[src/rtl/sr_cmd_arbiter.sv]
// sr_cmd_arbiter: round-robin serializer of set/reset/toggle commands onto a
// bank of SR flip-flops, issuing at most one one-hot s/r pulse per command.
module sr_cmd_arbiter #(
  parameter int NREQ  = 4,
  parameter int NBITS = 8,
  parameter int AW    = 3
) (
  input  logic                 clk,
  input  logic                 rst,
  input  logic [NREQ-1:0]      req_valid,
  input  logic [NREQ*AW-1:0]   req_addr,
  input  logic [NREQ*2-1:0]    req_op,
  output logic [NREQ-1:0]      req_ready,
  input  logic [NBITS-1:0]     q_in,
  output logic [NBITS-1:0]     sr_s,
  output logic [NBITS-1:0]     sr_r,
  output logic                 err_addr,
  output logic                 busy
);

  localparam int PW = (NREQ > 1) ? $clog2(NREQ) : 1;

  typedef enum logic [1:0] {
    IDLE   = 2'd0,
    ISSUE  = 2'd1,
    SETTLE = 2'd2
  } state_e;

  typedef enum logic [1:0] {
    OP_NOP    = 2'b00,
    OP_RESET  = 2'b01,
    OP_SET    = 2'b10,
    OP_TOGGLE = 2'b11
  } op_e;

  state_e          state_q, state_d;
  logic [PW-1:0]   rr_ptr_q, rr_ptr_d;
  logic [NREQ-1:0] req_ready_q, req_ready_d;
  logic [NBITS-1:0] sr_s_q, sr_s_d;
  logic [NBITS-1:0] sr_r_q, sr_r_d;
  logic            err_addr_q, err_addr_d;
  logic            busy_q, busy_d;

  logic            any_valid;
  logic            arb_slot;
  logic [PW-1:0]   grant_idx;
  logic [PW-1:0]   cand_idx;
  logic [AW-1:0]   sel_addr;
  logic [1:0]      sel_op;
  logic            addr_ok;
  logic            q_cur;

  // Scan downward so the candidate closest to rr_ptr is the last one written.
  always_comb begin
    grant_idx = '0;
    cand_idx  = '0;
    any_valid = 1'b0;
    for (int i = NREQ - 1; i >= 0; i--) begin
      cand_idx = PW'((int'(rr_ptr_q) + i) % NREQ);
      if (req_valid[cand_idx]) begin
        grant_idx = cand_idx;
        any_valid = 1'b1;
      end
    end
  end

  always_comb begin
    sel_addr = req_addr[grant_idx*AW +: AW];
    sel_op   = req_op[grant_idx*2 +: 2];
    addr_ok  = (int'(sel_addr) < NBITS);
    q_cur    = addr_ok ? q_in[sel_addr] : 1'b0;
  end

  always_ff @(posedge clk or posedge rst) begin
    if (rst) begin
      state_q     <= IDLE;
      rr_ptr_q    <= '0;
      req_ready_q <= '0;
      sr_s_q      <= '0;
      sr_r_q      <= '0;
      err_addr_q  <= 1'b0;
      busy_q      <= 1'b0;
    end else begin
      state_q     <= state_d;
      rr_ptr_q    <= rr_ptr_d;
      req_ready_q <= req_ready_d;
      sr_s_q      <= sr_s_d;
      sr_r_q      <= sr_r_d;
      err_addr_q  <= err_addr_d;
      busy_q      <= busy_d;
    end
  end

  // ISSUE is always followed by SETTLE, so requests arriving during ISSUE wait.
  always_comb begin
    state_d  = state_q;
    rr_ptr_d = rr_ptr_q;
    arb_slot = 1'b0;
    case (state_q)
      IDLE, SETTLE: begin
        if (any_valid) begin
          state_d  = ISSUE;
          arb_slot = 1'b1;
          rr_ptr_d = (grant_idx == PW'(NREQ - 1)) ? '0 : grant_idx + 1'b1;
        end else begin
          state_d = IDLE;
        end
      end
      ISSUE:   state_d = SETTLE;
      default: state_d = IDLE;
    endcase
  end

  // Issue-cycle outputs are computed at the grant edge, toggles use q sampled then.
  always_comb begin
    req_ready_d = '0;
    sr_s_d      = '0;
    sr_r_d      = '0;
    err_addr_d  = 1'b0;
    busy_d      = (state_d != IDLE);
    if (arb_slot) begin
      req_ready_d[grant_idx] = 1'b1;
      if (!addr_ok) begin
        err_addr_d = 1'b1;
      end else begin
        case (op_e'(sel_op))
          OP_SET:    sr_s_d[sel_addr] = 1'b1;
          OP_RESET:  sr_r_d[sel_addr] = 1'b1;
          OP_TOGGLE: begin
            if (q_cur) sr_r_d[sel_addr] = 1'b1;
            else       sr_s_d[sel_addr] = 1'b1;
          end
          default: ;
        endcase
      end
    end
  end

  assign req_ready = req_ready_q;
  assign sr_s      = sr_s_q;
  assign sr_r      = sr_r_q;
  assign err_addr  = err_addr_q;
  assign busy      = busy_q;

endmodule

[config.mk]
export PLATFORM = asap7
export DESIGN_NAME = sr_cmd_arbiter
export DESIGN_NICKNAME = d
export VERILOG_FILES = /design/src/rtl/sr_cmd_arbiter.sv
export SDC_FILE = /design/constraint.sdc
export NUM_CORES = 1
export LEC_CHECK = 0
export BUFFER_PORTS_ARGS = -buffer_cell BUFx4_ASAP7_75t_R
export CORE_MARGIN = 1.5
export CORE_UTILIZATION = 45
export CORNER = WC
export CTS_CLUSTER_DIAMETER = 25
export CTS_CLUSTER_SIZE = 28
export DETAILED_ROUTE_END_ITERATION = 8
export HOLD_SLACK_MARGIN = 10.0
export PLACE_DENSITY = 0.86
export SYNTH_ARGS = -nofsm -noshare
export SYNTH_HDL_FRONTEND = slang
export SYNTH_SLANG_ARGS = --single-unit
[constraint.sdc]
# times in ps, capacitances in fF
create_clock -name clk -period 646 [get_ports clk]
set_input_delay 161.5 -clock clk [delete_from_list [all_inputs] [get_ports clk]]
set_output_delay 161.5 -clock clk [all_outputs]
set_load 0.5 [all_outputs]
* Word level (Yosys, flattened, before mapping)
Cells that the tools add are included.
** Storage, ports and cells
- Memory bits (writable) :: 0
- Memories kept :: 0
- Bits in read-only memories :: 0
- Input bits :: 34
- Logic and storage cells :: 67
- Latch bits :: 0
- Output and inout port bits :: 22
- Flip-flop bits (word level) :: 25
** Operators by class
- Mux-type cells :: 34
- Reductions and logical operators :: 6
- Divide/modulo/power cells :: 0
- Bitwise logic cells :: 0
- Shifts and indexed selects :: 2
- $lt $le $gt $ge :: 8
- Add/subtract/negate cells :: 4
- Multipliers :: 1
- Equality and inequality tests :: 6
** Operator list (number)
- two-way mux 8 bit :: 4
- case mux 8 bit (2 select lines) :: 2
- less-than comparator 2 x 3 -> 1 bit, second input constant :: 5
- two-way mux 1 bit :: 14
- indexed part select 12 x 5 -> 3 bit :: 1
- two-way mux 2 bit :: 5
- binary-select mux 1 bit (select 2 bit) :: 4
- equality test 2 bit, second input constant :: 4
- indexed part select 8 x 4 -> 2 bit :: 1
- adder 2 x 1 -> 2 bit, second input constant :: 2
- adder 2 bit, second input constant :: 2
- equality test 2 x 1 -> 1 bit, second input constant :: 2
- less-than comparator 3 x 4 -> 1 bit, second input constant :: 1
- multiplier 2 x 2 -> 4 bit, second input constant :: 1
- two-way mux 4 bit :: 1
- case mux 2 bit (2 select lines) :: 1
- binary-select mux 1 bit (select 3 bit) :: 1
- demux 1 bit (select 3 bit) :: 1
- >= comparator 3 x 1 -> 1 bit, second input constant :: 1
- demux 1 bit (select 2 bit) :: 1
- >= comparator 2 x 1 -> 1 bit, second input constant :: 1
- logical AND 1 bit :: 2
- logical NOT 2 bit :: 1
- AND reduction 2 bit :: 1
- 2 further kinds :: 2

* Longest topological paths before layout
Gate-level depths: netlist of the first run.
- Depth after elaboration :: 16
- Mapped depth :: 10
- Depth with buffers taken out :: 8

* Worst setup path before layout of the first run
Ideal clock, no wire load.
- Path kind :: input to register
- From :: input port req_valid[2]
- To :: register sr_r_q[4], in the netlist sr_r[4]
- Required time :: 634.4 ps
- Setup time :: 11.6 ps
- Stages on the path :: 10
- Data arrival time :: 635.0 ps
- Path buffers :: 2
- Setup slack :: -0.7 ps
- Path through :: NAND2x1 OA211x2 BUFx6f OAI21x1 BUFx6f AOI211x1 OA21x2 OA21x2 OR5x1 AND4x2
** Between the ends
- Cells in the longest elaborated chain, start to end :: 15
- Elaborated cells on any way between the ends :: 33
- Those cells by class :: mul: 1; order compare: 2; eq/ne: 2; shift: 2; mux: 25; reduce/logical: 1
** Ends and longest elaborated chain
- start: declaration :: line 10 : input logic [NREQ-1:0] req_valid,
- binary-select mux 1 bit (select 2 bit) :: line 60 : if (req_valid[cand_idx]) begin
- two-way mux 1 bit (implied by the code) :: line 60
- two-way mux 2 bit (4 in series) :: line 60
- multiplier 2 x 2 -> 4 bit :: line 68 : sel_addr = req_addr[grant_idx*AW +: AW];
- indexed part select 12 x 5 -> 3 bit :: line 68
- less-than comparator 3 x 4 -> 1 bit (implied by the code) / >= comparator 3 x 1 -> 1 bit (equally long branches) :: line 128, 130
- logical AND 1 bit (implied by the code) :: line 128, 130
- two-way mux 1 bit (implied by the code) :: line 128, 130
- demux 1 bit (select 3 bit) :: line 128, 130
- two-way mux 8 bit :: line 130 : if (q_cur) sr_r_d[sel_addr] = 1'b1;
- case mux 8 bit (2 select lines) :: line 126 : case (op_e'(sel_op))
- two-way mux 8 bit (*) :: line 121 : if (arb_slot) begin
- via sr_r_d[4] :: line 40 : logic [NBITS-1:0] sr_r_q, sr_r_d;
- end signal: assignment :: line 88 : sr_r_q <= sr_r_d;
- end: declaration :: line 40
Mark *: on every way through the listed nets, which the timed path passes. The rest lies on a longest branch. The select of a mux whose other input is x is not followed.
A chain may end at the register's enable or synchronous reset.

* Final worst setup path of the first run
- From :: register rr_ptr_q[0]
- To :: register sr_r_q[6], in the netlist sr_r[6]
** Between the ends
- Cells in the longest elaborated chain, start to end :: 16
- Elaborated cells on any way between the ends :: 36
- Those cells by class :: add/sub: 3; mul: 1; order compare: 2; eq/ne: 2; shift: 2; mux: 25; reduce/logical: 1
** Ends and longest elaborated chain
- start: declaration :: line 37 : logic [PW-1:0] rr_ptr_q, rr_ptr_d;
- start signal: assignment :: line 85 : rr_ptr_q <= rr_ptr_d;
- adder 2 bit :: line 59 : cand_idx = PW'((int'(rr_ptr_q) + i) % NREQ);
- binary-select mux 1 bit (select 2 bit) :: line 60
- two-way mux 1 bit (implied by the code) :: line 60
- two-way mux 2 bit (4 in series) :: line 60
- multiplier 2 x 2 -> 4 bit :: line 68
- indexed part select 12 x 5 -> 3 bit :: line 68
- less-than comparator 3 x 4 -> 1 bit (implied by the code) / >= comparator 3 x 1 -> 1 bit (equally long branches) :: line 128, 130
- logical AND 1 bit (implied by the code) :: line 128, 130
- two-way mux 1 bit (implied by the code) :: line 128, 130
- demux 1 bit (select 3 bit) :: line 128, 130
- two-way mux 8 bit :: line 130
- case mux 8 bit (2 select lines) :: line 126
- two-way mux 8 bit (*) :: line 121
- via sr_r_d[6] :: line 40
Marked as above.

==> impl_metrics.ini, run 1 <==
[clock_network]
cts_tree = done
cts.reportedPaths.clkPinSlew_ps = 59
cts_root_buf = BUFx2
htree_levels = 1
numCtsBuffers = 3
cts_resized = 0
insertion_delay_ps = 71
postCtsSetupRepairBufs = 0
cts.sinks = 25
max-clock-path-buffers = 2
cts_hold_buf = 0

[floorplan]
ioPinCount = 56
fp.coreArea_um2 = 50.0
initial_utilization_pct = 46.0
die_y_um = 10.1
die_w_um = 10.1
fp-row-count = 26
dieArea_um2 = 103

[setup_path]
cp.depth = 9
ff2ff_path_depth = 9
start_kind = register
worstSetupPathType = reg -> reg
endpoint_kind = register
crit_arrival_ps = 666
cp_num_buf_inv = 1
cp_slowest_cell = DFFASRHQNx1
critical-path-top-delay-family = compound AO/OA/AOI/OAI gates
cpMostUsedCell = OA211x2
cp_cell_sequence = NAND2x1 > OA211x2 > OAI21x1 > BUFx6f > AO211x2 > OA211x2 > OA21x2 > OR5x1 > AND4x2
required_ps = 715
slowest_delay_ps = 132
cp_max_fo = 18

[sta]
min_period_over_period_pct = 92.3
worstMarginPinSlew_ps = 128
fmax_mhz = 1680
clock_skew_ps = 7.33
max-slew-margin-rel_pct = 60.1
setup_ws_ps = 49.5
setup-violations-final = 0
fin_crit_ps = 597
report.final.slew_viol_count = 0
rsz0062_at_grt = no
hold_viol = 0

[placed_design]
place_congestion = 0.498
dpl_worst_slack_ps = -18.2
numPortBuffers = 54
dp_hpwl_um = 391

[power_and_ir_drop]
switching_power_mw = 0.0742
power_mw = 0.174
clock_power_share_pct = 8.3
intPower_mw = 0.0993
p_leak_nw = 364
p_seq_share_pct = 23.7
power_frac_comb_pct = 68.0
ir_drop_mv = 1.30
p_sw_share_pct = 42.7
p_per_area_mw_per_mm2 = 5430

[yosys]
synth_seq_cells = 25
synth_top_area_share_pct = 41.2
yosysMostFrequentCell = INVx1
synth_warnings = 1
ys_types = 25
synth_commonest_cells = INVx1 (27), DFFASRHQNx1 (25), OA21x2 (20)
yosysSeqAreaShare_pct = 41.2
ys_async_sr_fraction_pct = 100
netlist_instances = 162
yosys-top-cells-area = DFFASRHQNx1 (41%), OA21x2 (8.9%), AND3x1 (6.1%), AO211x2 (6.1%), INVx1 (5.1%)
yosysTopAreaCell = DFFASRHQNx1
synthFlopType = DFFASRHQNx1
synth_area_per_cell_um2 = 0.142
syn_area_um2 = 23.0

[route]
drt-m2-wl_um = 158
routed-via-count = 1759
drt_wl_total_um = 451
ant_nets = 0
remaining_drc_errors = 0
top_layer = M5
firstDrtPassIters = 4
drt-initial-drc-count = 14
wl_per_cell_um = 1.47
wl_m3_um = 212
vias_per_cell = 5.75
wl_m4_um = 54

[global_routing]
grt.total_usage_pct = 5.42
grt_overflow_total = 0
grt_max_degree = 19
grt_pass1_vias = 1665
grt_pass1_wl_um = 731

[hold_path]
min_path_type = reg -> reg
holdPathStages = 1

[cells_and_area]
diodes = 0
drive_gt1_share_pct = 49.6
area.growth.synth_to_final_pct = 39.3
nNetsFinal = 289

[run_status]
status = finished, final reports clean

[run]
maxCapViolations = 0
## cells by family (layout without fill, tap and decap cells)
group / Yosys count / in the layout / synth area share, %
AO/OA/AOI/OAI: 58 / 58 / 32.5
XOR/XNOR: 1 / 1 / 0.698
buffers and inverters: 33 / 101 / 7.61
flip-flops: 25 / 25 / 41.2
other: 2 / 26 / 0.380
AND/OR/NAND/NOR: 43 / 43 / 17.6
## path summary, 6_finish.rpt
path / from / endpoint / slack (ps)
max: rr_ptr_q[0] / sr_r[6] / 49
min: state_q[1] / state_q[1] / 102
max reg2reg: rr_ptr_q[0] / sr_r[6] / 49
min reg2reg: state_q[1] / state_q[1] / 102
max in group asynchronous: rst / sr_r[3] / 393
min in group asynchronous: rst / req_ready[3] / 119
## through the flow
stage | TNS (ps) | hold slack [ps] | std cells | cell area, µm² | utilization, %
finish | 0 | 102 | 306 | 32.0 | 64.0
global route | 0 | 102 | 306 | 32.0 | 64.0
CTS | 0 | 99.2 | 306 | 32.0 | 64.0
detailed placement | -264 | 98.6 | 302 | 31.7 | 63.4
global placement | -138 | 98.2 | 302 | 31.7 | 63.4
floorplan | 0 | 94.4 | 186 | 24.0 | -
## placed cells by master (no fill, tap or decap), drive strengths merged, types with 8 or more instances in the layout
| cell type | Yosys | final |
|---|---|---|
| AND3 | 16 | 16 |
| AND4 | 10 | 10 |
| BUF | 5 | 73 |
| DFFASRHQN | 25 | 25 |
| INV | 28 | 28 |
| OA21 | 20 | 20 |
| OA211 | 10 | 10 |
| OAI21 | 8 | 8 |
| TIEHI | 1 | 25 |
## layout make-up
| cell class | instances | area, µm² |
|---|---|---|
| fill | 283 | 18.0 |
| multi-input combinational | 102 | 11.7 |
| sequential | 25 | 9.48 |
| timing repair buffer | 69 | 6.69 |
| tap | 52 | 1.52 |
| inverter | 28 | 1.24 |
| tie | 26 | 1.14 |
| clock buffer | 4 | 0.292 |
## state kept, by name, indices dropped and copies added, names as in the netlist
signal	cells
busy	1
req_ready	4
sr_s	8
sr_r	8
rr_ptr_q	2
state_q	2
## metal layers
metal  track usage (%)  vias to the layer above
M6                   0                        0
M5                2.51                        0
M2                11.1                      912
M7                   0                        -
M3                10.4                       91
M4                2.54                       24
M1                   -                      732
## power by group through the flow
stage	registers [mW]	logic [mW]	clock network (mW)
after floorplan	0.0413	0.0879	0
after global placement	0.0419	0.117	0
after detailed placement	0.0419	0.119	0
after CTS	0.0411	0.119	0.0147
after global routing	0.0416	0.125	0.0155
final	0.0411	0.118	0.0145
No activity file was read; power rests on OpenSTA's default activity.
==> run 2: changes to the inputs <==
--- a/config.mk
+++ b/config.mk
@@ -5,6 +5,7 @@
 export SDC_FILE = /design/constraint.sdc
 export NUM_CORES = 1
 export LEC_CHECK = 0
+export ABC_AREA = 1
 export BUFFER_PORTS_ARGS = -buffer_cell BUFx4_ASAP7_75t_R
 export CORE_MARGIN = 1.5
 export CORE_UTILIZATION = 45
@@ -13,7 +14,7 @@
 export CTS_CLUSTER_SIZE = 28
 export DETAILED_ROUTE_END_ITERATION = 8
 export HOLD_SLACK_MARGIN = 10.0
-export PLACE_DENSITY = 0.86
+export PLACE_DENSITY = 0.82
 export SYNTH_ARGS = -nofsm -noshare
 export SYNTH_HDL_FRONTEND = slang
 export SYNTH_SLANG_ARGS = --single-unit
==> run 2 against run 1 <==
Compared with the run above: via count up 50%; core utilization increased by 1.9 points; cell area rose by 56%; fmax is 7.6% lower; global-route usage grew 0.84 points; register-to-register slack worse by 49 ps; critical path depth up 9; die area is 36% higher; hold slack better by 1.1 ps; non-clock buffer count increased by 53.
==> impl_metrics.ini, run 2 <==
[route]
vias_per_cell = 5.54
wl_m3_um = 366
routed-via-count = 2641
ant_nets = 0
firstDrtPassIters = 2
remaining_drc_errors = 0
wl_per_cell_um = 1.45
drt-initial-drc-count = 56
drt-m2-wl_um = 249
drt_wl_total_um = 692
wl_m4_um = 53

[placed_design]
numPortBuffers = 54
place_congestion = 0.525
dp_hpwl_um = 608

[global_routing]
grt.total_usage_pct = 6.26
grt_pass1_wl_um = 1170
grt_pass1_vias = 2617
grt_max_degree = 19
grt_overflow_total = 0

[floorplan]
fp-row-count = 32
die_w_um = 11.8
dieArea_um2 = 140
die_y_um = 11.8
initial_utilization_pct = 46.0
fp.coreArea_um2 = 76.0
ioPinCount = 56

[yosys]
synth_warnings = 1
yosysMostFrequentCell = INVx1
yosysTopAreaCell = DFFASRHQNx1
yosys-top-cells-area = DFFASRHQNx1 (27%), AOI21x1 (13%), NAND3x1 (11%), OAI21x1 (7.7%), INVx1 (7.4%)
synth_top_area_share_pct = 27.1
ys_async_sr_fraction_pct = 100
syn_area_um2 = 35.0
yosysSeqAreaShare_pct = 27.1
synthFlopType = DFFASRHQNx1
ys_types = 29
synth_commonest_cells = INVx1 (59), AOI21x1 (39), DFFASRHQNx1 (25), NAND2x1 (25), NAND3x1 (24)
synth_seq_cells = 25
netlist_instances = 276
synth_area_per_cell_um2 = 0.127

[cells_and_area]
mostFrequentLayoutCells = INVx1 (54), BUFx4 (54), BUFx2 (40), AOI21x1 (39)
drive_gt1_share_pct = 41.9
utilization_pct = 65.9
area.growth.synth_to_final_pct = 43.1
diodes = 0
nNetsFinal = 448

[clock_network]
cts.sinks = 25
max-clock-path-buffers = 2
cts_tree = done
insertion_delay_ps = 72
cts.reportedPaths.clkPinSlew_ps = 62
numCtsBuffers = 3
htree_levels = 1
cts_root_buf = BUFx2

[sta]
hold_viol = 0
max-slew-margin-rel_pct = 29.1
fmax_mhz = 1550
report.final.slew_viol_count = 0
worstMarginPinSlew_ps = 227
rsz0062_at_grt = yes
setup-violations-final = 0
fin_crit_ps = 645
clock_skew_ps = 7.27
min_period_over_period_pct = 99.9

[setup_path]
crit_arrival_ps = 690
worstSetupPathType = reg -> reg
required_ps = 690
endpoint_kind = register
start_kind = register
cp_max_fo = 8

[hold_path]
min_path_type = reg -> reg

[run_status]
status = finished, final reports clean

[run]
maxCapViolations = 0
-- run 2: changes by cell type after synthesis, sizes merged, moves of 9 or more --
cell	delta
AND3	-16
AND4	-9
AOI21	+39
INV	+34
NAND2	+26
NAND3	+25
NOR2	+28
OA21	-19
OA211	-10
OAI21	+15
-- run 2: critical path, cell delays in order, from the launching register on --
cell	delay (ps)
DFFASRHQNx1	107
BUFx6f	43
INVx6	20
NAND2x2	19
AOI21x1	26
NOR2x1	34
INVx2	20
BUFx2	29
NAND2x1	14
AOI21x1	36
BUFx6f	43
OAI21x1	18
AOI21x1	28
NOR2x2	36
NOR2x2	26
OAI21x1	21
NAND2x1	28
NOR2x2	40
AOI21x1	25
-- run 2: path summary, 6_finish.rpt --
| kind | slack (ps) | start | to | cells after the start |
|---|---|---|---|---|
| hold reg to reg | 103 | state_q[1] | state_q[1] | 1 |
| setup / recovery | 0.7 | rr_ptr_q[0] | sr_r[1] | 18 |
| min in group asynchronous | 147 | rst | req_ready[1] | 2 |
| hold / removal | 103 | state_q[1] | state_q[1] | 1 |
| max in group asynchronous | 360 | rst | sr_r[1] | 3 |
| setup reg to reg | 0.7 | rr_ptr_q[0] | sr_r[1] | 18 |
-- run 2: logic make-up after synthesis --
group / after synthesis / share of synthesized area [%]
other: 2 / 0.250
XOR/XNOR: 2 / 0.958
AND/OR/NAND/NOR: 100 / 35.1
AO/OA/AOI/OAI: 72 / 24.1
buffers and inverters: 75 / 12.5
flip-flops: 25 / 27.1
-- run 2: area by class of cell --
| type | instances | area (µm²) |
|---|---|---|
| fill | 392 | 25.9 |
| clock buffer | 4 | 0.423 |
| timing repair buffer | 122 | 12.4 |
| inverter | 62 | 3.00 |
| tie | 26 | 1.14 |
| tap | 64 | 1.87 |
| multi-input combinational | 174 | 21.8 |
| sequential | 25 | 9.48 |
-- run 2: through the flow --
stage / hold slack, ps / area, µm² / setup WS [ps] / instances / TNS (ps)
after floorplan: 99.1 / 36.6 / 0.148 / 300 / 0
after global routing: 106 / 50.1 / -28.0 / 477 / -382
final: 103 / 50.1 / 0.694 / 477 / 0
after detailed placement: 104 / 47.8 / -64.0 / 463 / -993
after CTS: 102 / 48.8 / 3.42 / 471 / 0
after global placement: 102 / 47.8 / -55.5 / 463 / -861
-- run 2: repair_timing --
action	4_1_cts	5_1_grt
endpoints found under the setup margin	16	16
hold buffers	0	0
pin swaps	16	16
resized for setup	8	16
setup buffers	6	4
cloned	0	2
-- run 2: layer usage --
| metal | global-route usage, % | vias up | part of all wire, % |
|---|---|---|---|
| M5 | 1.76 | 0 | 3.3 |
| M4 | 1.19 | 24 | 7.7 |
| M2 | 13.9 | 1400 | 36 |
| M1 | - | 1105 | - |
| M3 | 13.4 | 112 | 53 |
| M6 | 0 | 0 | 0 |
| M7 | 0 | - | 0 |
Power of run 2 is left out: the tool's default activity adds up to more than one toggle a clock period on the data nets, which glitch-free logic cannot reach.
